==> src/rtl/mem_port_arbiter.sv <==
// -----------------------------------------------------------------------------
// mem_port_arbiter
//   Shares one single-ported memory bus between the instruction-fetch (IF) and
//   data-memory (DM) ports of the core using a req/ready handshake.
//
//   Arbitration:
//     - DM normally wins.
//     - A streak counter forces an IF grant after MAX_DSTREAK consecutive DM
//       grants while a fetch is pending.
//
//   Acks:
//     - Acks are combinational in the completing cycle.
//     - The requester presents its next request (or drops req) in that same
//       cycle, which allows back-to-back transactions with no idle bubble.
//
//   Optional feature (macro MEMARB_TIMEOUT_EN):
//     - A busy counter aborts a transaction after TIMEOUT_CYCLES wait cycles.
//     - The aborted port gets a zero-data ack, and arb_err_o sets sticky.
//     - Without the macro, arb_err_o is tied to 0.
//
// Ports:
//   clk_i, reset_i                  clock, synchronous active-high reset
//   if_req_i, if_addr_i             fetch request / word address
//   if_rdata_o, if_ack_o            fetch data / one-cycle completion (comb)
//   if_stall_o                      if_req_i & ~if_ack_o
//   dm_req_i, dm_we_i, dm_addr_i,
//   dm_wdata_i                      data request / write / address / wdata
//   dm_rdata_o, dm_ack_o            data read data / completion (comb)
//   dm_stall_o                      dm_req_i & ~dm_ack_o
//   mem_req_o, mem_we_o,
//   mem_addr_o, mem_wdata_o         registered memory bus request
//   mem_rdata_i, mem_ready_i        memory read data / completion
//   arb_err_o                       sticky timeout flag
// -----------------------------------------------------------------------------
module mem_port_arbiter #(
   parameter int unsigned MAX_DSTREAK    = 4,
   parameter int unsigned TIMEOUT_CYCLES = 64
) (
   input  logic        clk_i,
   input  logic        reset_i,
   input  logic        if_req_i,
   input  logic [31:0] if_addr_i,
   output logic [31:0] if_rdata_o,
   output logic        if_ack_o,
   output logic        if_stall_o,
   input  logic        dm_req_i,
   input  logic        dm_we_i,
   input  logic [31:0] dm_addr_i,
   input  logic [31:0] dm_wdata_i,
   output logic [31:0] dm_rdata_o,
   output logic        dm_ack_o,
   output logic        dm_stall_o,
   output logic        mem_req_o,
   output logic        mem_we_o,
   output logic [31:0] mem_addr_o,
   output logic [31:0] mem_wdata_o,
   input  logic [31:0] mem_rdata_i,
   input  logic        mem_ready_i,
   output logic        arb_err_o
);

   localparam int unsigned SW = $clog2(MAX_DSTREAK + 1);
   localparam int unsigned BW = 16;

   typedef enum logic [1:0] {
      S_IDLE   = 2'd0,
      S_BUSY_I = 2'd1,
      S_BUSY_D = 2'd2
   } state_e;

   state_e        state_q, state_d;
   logic [SW-1:0] streak_q, streak_d;
   logic          mem_req_q, mem_req_d;
   logic          mem_we_q, mem_we_d;
   logic [31:0]   mem_addr_q, mem_addr_d;
   logic [31:0]   mem_wdata_q, mem_wdata_d;

   logic busy_c, tmo_c, done_c, decide_c, dm_wins_c, grant_d_c, grant_i_c;

   // Byte-offset bits of the word addresses are not used.
   logic [3:0] unused_addr_lsb;
   assign unused_addr_lsb = {if_addr_i[1:0], dm_addr_i[1:0]};

   // Transaction ends on mem_ready (or timeout); a grant decision is made then or in IDLE.
   assign busy_c    = (state_q != S_IDLE);
   assign done_c    = busy_c && (mem_ready_i || tmo_c);
   assign decide_c  = (state_q == S_IDLE) || done_c;
   assign dm_wins_c = dm_req_i && (!if_req_i || (streak_q < SW'(MAX_DSTREAK)));
   assign grant_d_c = decide_c && dm_wins_c;
   assign grant_i_c = decide_c && !dm_wins_c && if_req_i;

`ifdef MEMARB_TIMEOUT_EN
   logic [BW-1:0] busy_cnt_q, busy_cnt_d;
   logic          arb_err_q, arb_err_d;

   // Counter value equals the number of wait cycles seen since the grant.
   assign tmo_c = busy_c && !mem_ready_i && (busy_cnt_q == BW'(TIMEOUT_CYCLES));

   // Busy counter and sticky error next-state.
   always_comb begin
      busy_cnt_d = busy_cnt_q;
      arb_err_d  = arb_err_q | tmo_c;
      if (decide_c) begin
         busy_cnt_d = '0;
      end else if (busy_c) begin
         busy_cnt_d = busy_cnt_q + BW'(1);
      end
   end

   // Timeout state registers.
   always_ff @(posedge clk_i) begin
      if (reset_i) begin
         busy_cnt_q <= '0;
         arb_err_q  <= 1'b0;
      end else begin
         busy_cnt_q <= busy_cnt_d;
         arb_err_q  <= arb_err_d;
      end
   end

   assign arb_err_o = arb_err_q;
`else
   logic [BW-1:0] unused_timeout;
   assign unused_timeout = BW'(TIMEOUT_CYCLES);
   assign tmo_c          = 1'b0;
   assign arb_err_o      = 1'b0;
`endif

   // State and memory-bus registers.
   always_ff @(posedge clk_i) begin
      if (reset_i) begin
         state_q     <= S_IDLE;
         streak_q    <= '0;
         mem_req_q   <= 1'b0;
         mem_we_q    <= 1'b0;
         mem_addr_q  <= '0;
         mem_wdata_q <= '0;
      end else begin
         state_q     <= state_d;
         streak_q    <= streak_d;
         mem_req_q   <= mem_req_d;
         mem_we_q    <= mem_we_d;
         mem_addr_q  <= mem_addr_d;
         mem_wdata_q <= mem_wdata_d;
      end
   end

   // Next-state: grant latches the winner onto the bus; no grant returns to IDLE.
   always_comb begin
      state_d     = state_q;
      streak_d    = streak_q;
      mem_req_d   = mem_req_q;
      mem_we_d    = mem_we_q;
      mem_addr_d  = mem_addr_q;
      mem_wdata_d = mem_wdata_q;

      if (decide_c) begin
         if (grant_d_c) begin
            state_d     = S_BUSY_D;
            mem_req_d   = 1'b1;
            mem_we_d    = dm_we_i;
            mem_addr_d  = {dm_addr_i[31:2], 2'b00};
            mem_wdata_d = dm_wdata_i;
         end else if (grant_i_c) begin
            state_d    = S_BUSY_I;
            mem_req_d  = 1'b1;
            mem_we_d   = 1'b0;
            mem_addr_d = {if_addr_i[31:2], 2'b00};
         end else begin
            state_d   = S_IDLE;
            mem_req_d = 1'b0;
            mem_we_d  = 1'b0;
         end
      end

      // Streak only counts DM grants that actually delay a pending fetch.
      if (!if_req_i || grant_i_c) begin
         streak_d = '0;
      end else if (grant_d_c && (streak_q < SW'(MAX_DSTREAK))) begin
         streak_d = streak_q + SW'(1);
      end
   end

   // Outputs: acks and read data pass through in the completing cycle; gated by reset.
   always_comb begin
      if_ack_o   = 1'b0;
      dm_ack_o   = 1'b0;
      if_rdata_o = '0;
      dm_rdata_o = '0;
      if (!reset_i && done_c) begin
         if (state_q == S_BUSY_I) begin
            if_ack_o = 1'b1;
            if (mem_ready_i) if_rdata_o = mem_rdata_i;
         end
         if (state_q == S_BUSY_D) begin
            dm_ack_o = 1'b1;
            if (mem_ready_i) dm_rdata_o = mem_rdata_i;
         end
      end
      if_stall_o = if_req_i & ~if_ack_o;
      dm_stall_o = dm_req_i & ~dm_ack_o;
   end

   assign mem_req_o   = mem_req_q;
   assign mem_we_o    = mem_we_q;
   assign mem_addr_o  = mem_addr_q;
   assign mem_wdata_o = mem_wdata_q;

endmodule

==> config.mk <==
export PLATFORM = ihp-sg13g2
export DESIGN_NAME = mem_port_arbiter
export DESIGN_NICKNAME = d
export VERILOG_FILES = /design/src/rtl/mem_port_arbiter.sv
export SDC_FILE = /design/constraint.sdc
export NUM_CORES = 1
export LEC_CHECK = 0
export BUFFER_PORTS_ARGS = -buffer_cell sg13g2_buf_2
export CELL_PAD_IN_SITES_DETAIL_PLACEMENT = 0
export CELL_PAD_IN_SITES_GLOBAL_PLACEMENT = 1
export CORE_ASPECT_RATIO = 2
export CORE_MARGIN = 22
export CORE_UTILIZATION = 34
export CTS_BUF_LIST = sg13g2_buf_8
export DETAILED_ROUTE_END_ITERATION = 7
export PLACE_DENSITY_LB_ADDON = 0.08
export SLEW_MARGIN = 20
export SYNTH_ARGS = -nofsm -noshare
export SYNTH_HDL_FRONTEND = slang
export SYNTH_SLANG_ARGS = --single-unit
==> constraint.sdc <==
create_clock -name clk_i -period 1.18 [get_ports clk_i]
set_input_delay 0.236 -clock clk_i [delete_from_list [all_inputs] [get_ports clk_i]]
set_output_delay 0.236 -clock clk_i [all_outputs]
set_load 0.05 [all_outputs]
# == After elaboration in Yosys (flattened, before gate mapping) ==
# Cells that the tools add are included.
# totals
inputBits,134
regBits,71
wordCells,49
# op_classes
n_reduce_logical,19
order_cmp,1
n_eq_ne,2
n_bitwise,4
addsub,1
n_mux,16
# ops
operator,n
32-bit 2-to-1 mux,7
1-bit 2-to-1 mux,8
1-bit logical AND,7
2-bit AND reduction,2
2-bit nonzero test,2
3-bit by 1-bit adder with 3-bit output (second input constant),1
1-bit logical NOT,3
1-bit logical OR,3
3-bit less-than comparator (second input constant),1
1-bit bitwise AND,2
2-bit by 1-bit == test with 1-bit output (second input constant),1
2-bit == test (second input constant),1
2-bit logical NOT,1
2-bit 2-to-1 mux,1
1-bit inverter,2
2-bit OR reduction,1

# == Longest topological paths before layout ==
# depth
ltp_word,8
mapped_depth,7

# == Worst setup path before layout ==
# Ideal clock, no wire load.
# synth_path
kind,input to output
start,in reset_i
end,out if_rdata_o[23]
path_slack_ns,-0.215
stages,5
t_arrival_ns,1.159
path_buffers,2
cell_sequence,buf_1 nand2b_1 nor3_2 buf_1 and2_1
# synth_via
elab_chain_len,3
# synth_lines
item,line,rtl
"start, declared",40,"input logic reset_i,"
1-bit logical NOT,190,if (!reset_i && done_c) begin
1-bit logical AND,190,
32-bit 2-to-1 mux,190,
"end, declared",43,"output logic [31:0] if_rdata_o,"
# Every way passes these cells.

# == Final worst setup path ==
# layout_path
start,reg state_q[0]
end,out if_rdata_o[24]
# layout_via
elab_chain_len,4
# layout_lines
item,line,rtl
"start, declared",71,"state_e state_q, state_d;"
"start signal, assigned",139,state_q <= state_d;
2-bit nonzero test,85,assign busy_c = (state_q != S_IDLE);
1-bit logical AND,86,assign done_c = busy_c && (mem_ready_i || tmo_c);
1-bit logical AND,190,
32-bit 2-to-1 mux *,190,
# Every way passes the cells marked *; elsewhere a longest branch is shown, timed or not.

==> run summary <==
Setup-failing EPs final = 76
Aggregate global-route resource usage = 8.63%
Crit path DAT = 1.06 ns
WL Metal2 = 12900 um
Hold Crit Class = input port to register
Compound-Gate Fraction of Synth Area = 17.7%
Worst setup margin = -0.112 ns
Status = finished with violations
Synthesized area per cell = 16.9 um^2
VDD IR max = 0.00677 V
Starting DRT DRC Count = 138
Worst-skew pair later-pin latency = 0.23 ns
Rel. slew slack = 89.6%
Routed WL = 23700 um
Critical Path Start = state_q[0]
Layout Area Growth over Synthesis = 83.3%
Pre-Repair DR Iteration Count = 4
Max-slew violations = 0
CP Class = register to output port
Num ports = 269
Length of routed Metal4 wiring = 384 um
Worst Tran Pin Value = 0.260 ns
Crit-path max cell delay = 0.19 ns
Max-fanout violation count = 1
Critical Path Most Common Cell = buf_8
Tapcell count = 0
Leak Pwr = 645 nW
Max Used Layer = Metal4
Fraction of layout cells with a size suffix above 1 = 57.4%
FP Rows = 54
Maximum clock rate = 774 MHz
R2R setup slack = -0.01 ns
Min Tclk post-route = 1.29 ns
Crit path capture = if_rdata_o[24]
FF-to-FF End = mem_addr_o[11]
Critical path cell sequence = buf_8, inv_4, nor3_2, buf_8, buf_16, and2_2, buf_8
Largest area contributor in the netlist = dfrbpq_1
Hold-fix buffers, CTS = 0
Final Cycle Share = 110%
Crit path required time = 0.94 ns
Synth top area share = 47.0%
H-tree levels = 4
CTS tree = done
Core area = 0.0210 mm^2
Worst-path clk slew = 0.03 ns
IO buf count = 261
Initial antenna violation count = 0
Mapped cell area = 0.00720 mm^2
Starting Density = 34.3%
Die area = 0.0367 mm^2
Net count, final = 954
Largest family of logic cells by synthesized area = simple AND/OR/NAND/NOR gates
Post-synthesis cell type count = 25
CTS sink cnt = 69
Flops & latches, synth = 69
Metal3 wire len = 10500 um
Final core occ = 62.9%
RSZ-0062 raised after global routing = true
Pwr dens = 516 mW/mm^2
Congestion Overflow GR = 0
Worst r2r src = state_q[0]
Clock Skew = 0.00800 ns
Synth top area cells = dfrbpq_1, nand2b_1, and2_1
Pre-CTS WS = -0.129 ns
Mux share of post-synthesis cell area = 0%
Routability cong. = 0.650
Simple-gate share of the synthesized area = 23.3%
Hold_ws = 0.172 ns
Vias = 4143
Hold Fails Final Rpt = 0
Total CTS buffers = 17
Routed vias/inst = 5.00
Largest net degree at the start of global routing = 17
Failing checks = fanout limit, setup timing
Chip Height = 250 um
Vias in the first global route = 4427
Root Buffer Master = buf_8
Post-route antenna net violation count = 0
Xor/xnor share of the synthesized area = 0%
Startpoint Class = register
First-pass GRT wire length = 33500 um
R2R depth = 8
Clock tree buffer depth = 2
Routed wire per std cell = 28.6 um
Max-cap viol count = 0
Worst-path maximum fanout = 8
YS warnings = 1
DRC = 0
Register area share after synthesis = 47.0%
HPWL Detailed = 18700 um
Ant. Diodes = 0
Cell count after synthesis = 427
CP endpoint kind = output port
DIE WIDTH = 147 um
Critical path's slowest cell = dfrbpq_2
## layout by cell type, fill, tap and decap left out
master and count:
nand2_2 32, a21o_2 1, a221oi_1 31, nor2b_2 1, nor2_1 6, nand3_1 2
o21ai_1 1, a21oi_2 43, buf_1 23, buf_2 196, tiehi 69, buf_8 109
and2_1 7, buf_4 1, nor3_2 2, dfrbpq_1 67, nand4_1 1, inv_4 1
inv_2 1, inv_1 44, a22oi_1 1, or2_1 1, dfrbpq_2 2, nand2b_1 65
buf_16 30, nand2_1 6, and2_2 57, tielo 3, a21oi_1 26
## report_power, final
part	internal (W)	switching, W
combinational	0.000776	0.000820
sequential	0.00338	0.0000554
clock	0.00107	0.000702
total	0.00523	0.00158
## state kept, by name, summed over array words and instances, names as in the netlist
register	cells
state_q	2
mem_req_o	1
mem_wdata_o	32
mem_addr_o	30
mem_we_o	1
streak_q	3
## through the flow
step / power, W / TNS, ns / area [um^2] / cells
after floorplan: 0.00427 / -0.562 / 7820 / 497
after global placement: 0.00473 / -5.48 / 10500 / 792
after detailed placement: 0.00474 / -7.29 / 10500 / 792
after CTS: 0.00670 / -5.16 / 12400 / 826
after global routing: 0.00707 / -12.49 / 13200 / 829
final: 0.00681 / -4.83 / 13200 / 829
## cells by family (layout without fill, tap and decap cells)
kind of cell	count (synthesis)	count (layout)
buffers and inverters	73	405
other	2	72
DFF	69	69
AOI/OAI and AO/OA	103	103
and+or+nand+nor	180	180
## timing repair
action                                  in CTS  in global routing
setup buffers                                6                  4
pin swaps                                   65                 84
endpoints found under the setup margin      94                106
resized for setup                          173                 69
## how the worst min path moves through the flow
stage / start / endpoint / slack [ns] / cells after the start
6_report: dm_wdata_i[31] / mem_wdata_o[31] / 0.17 / 3
5_1_grt: dm_wdata_i[22] / mem_wdata_o[22] / 0.14 / 3
4_1_cts: dm_wdata_i[29] / mem_wdata_o[29] / 0.15 / 3
3_5_place_dp: mem_req_o / mem_req_o / 0.29 / 2
3_3_place_gp: mem_wdata_o[4] / mem_wdata_o[4] / 0.29 / 2
2_1_floorplan: streak_q[2] / streak_q[2] / 0.28 / 2
## synthesized netlist by cell type
cell / n
nor2b_1: 1
nor3_2: 2
nor2_1: 6
nand4_1: 1
buf_2: 5
tielo: 1
buf_1: 20
a21oi_1: 39
and2_1: 64
nand2_1: 9
inv_1: 35
nand2_2: 29
nand3_1: 2
a221oi_1: 31
tiehi: 1
buf_4: 3
o21ai_1: 1
a21oi_2: 30
buf_16: 9
a22oi_1: 1
dfrbpq_1: 69
or2_1: 1
nand2b_1: 65
buf_8: 1
a21o_1: 1
## layer usage
layer | vias to the layer above | track usage (%)
Metal1 | 2187 | -
Metal2 | 1897 | 21.9
Metal3 | 59 | 13.5
Metal4 | 0 | 0.115
Metal5 | - | 0
## worst max-delay path: cells and delay by family (launching register included)
| kind | cells | cell delay [ns] |
|---|---|---|
| buffers and inverters | 5 | 0.41 |
| flip-flops | 1 | 0.19 |
| AND/OR/NAND/NOR | 2 | 0.22 |
## cell type report
type | count | area [um^2]
fillers | 1070 | 7770
multi-input cells | 283 | 3140
repair buffers | 342 | 5490
clock buffers | 17 | 401
inverters | 35 | 198
flip-flops and latches | 69 | 3380
clock inverters | 11 | 59.9
tie cells | 72 | 523
Note: power is estimated with default switching activity, not from simulation.
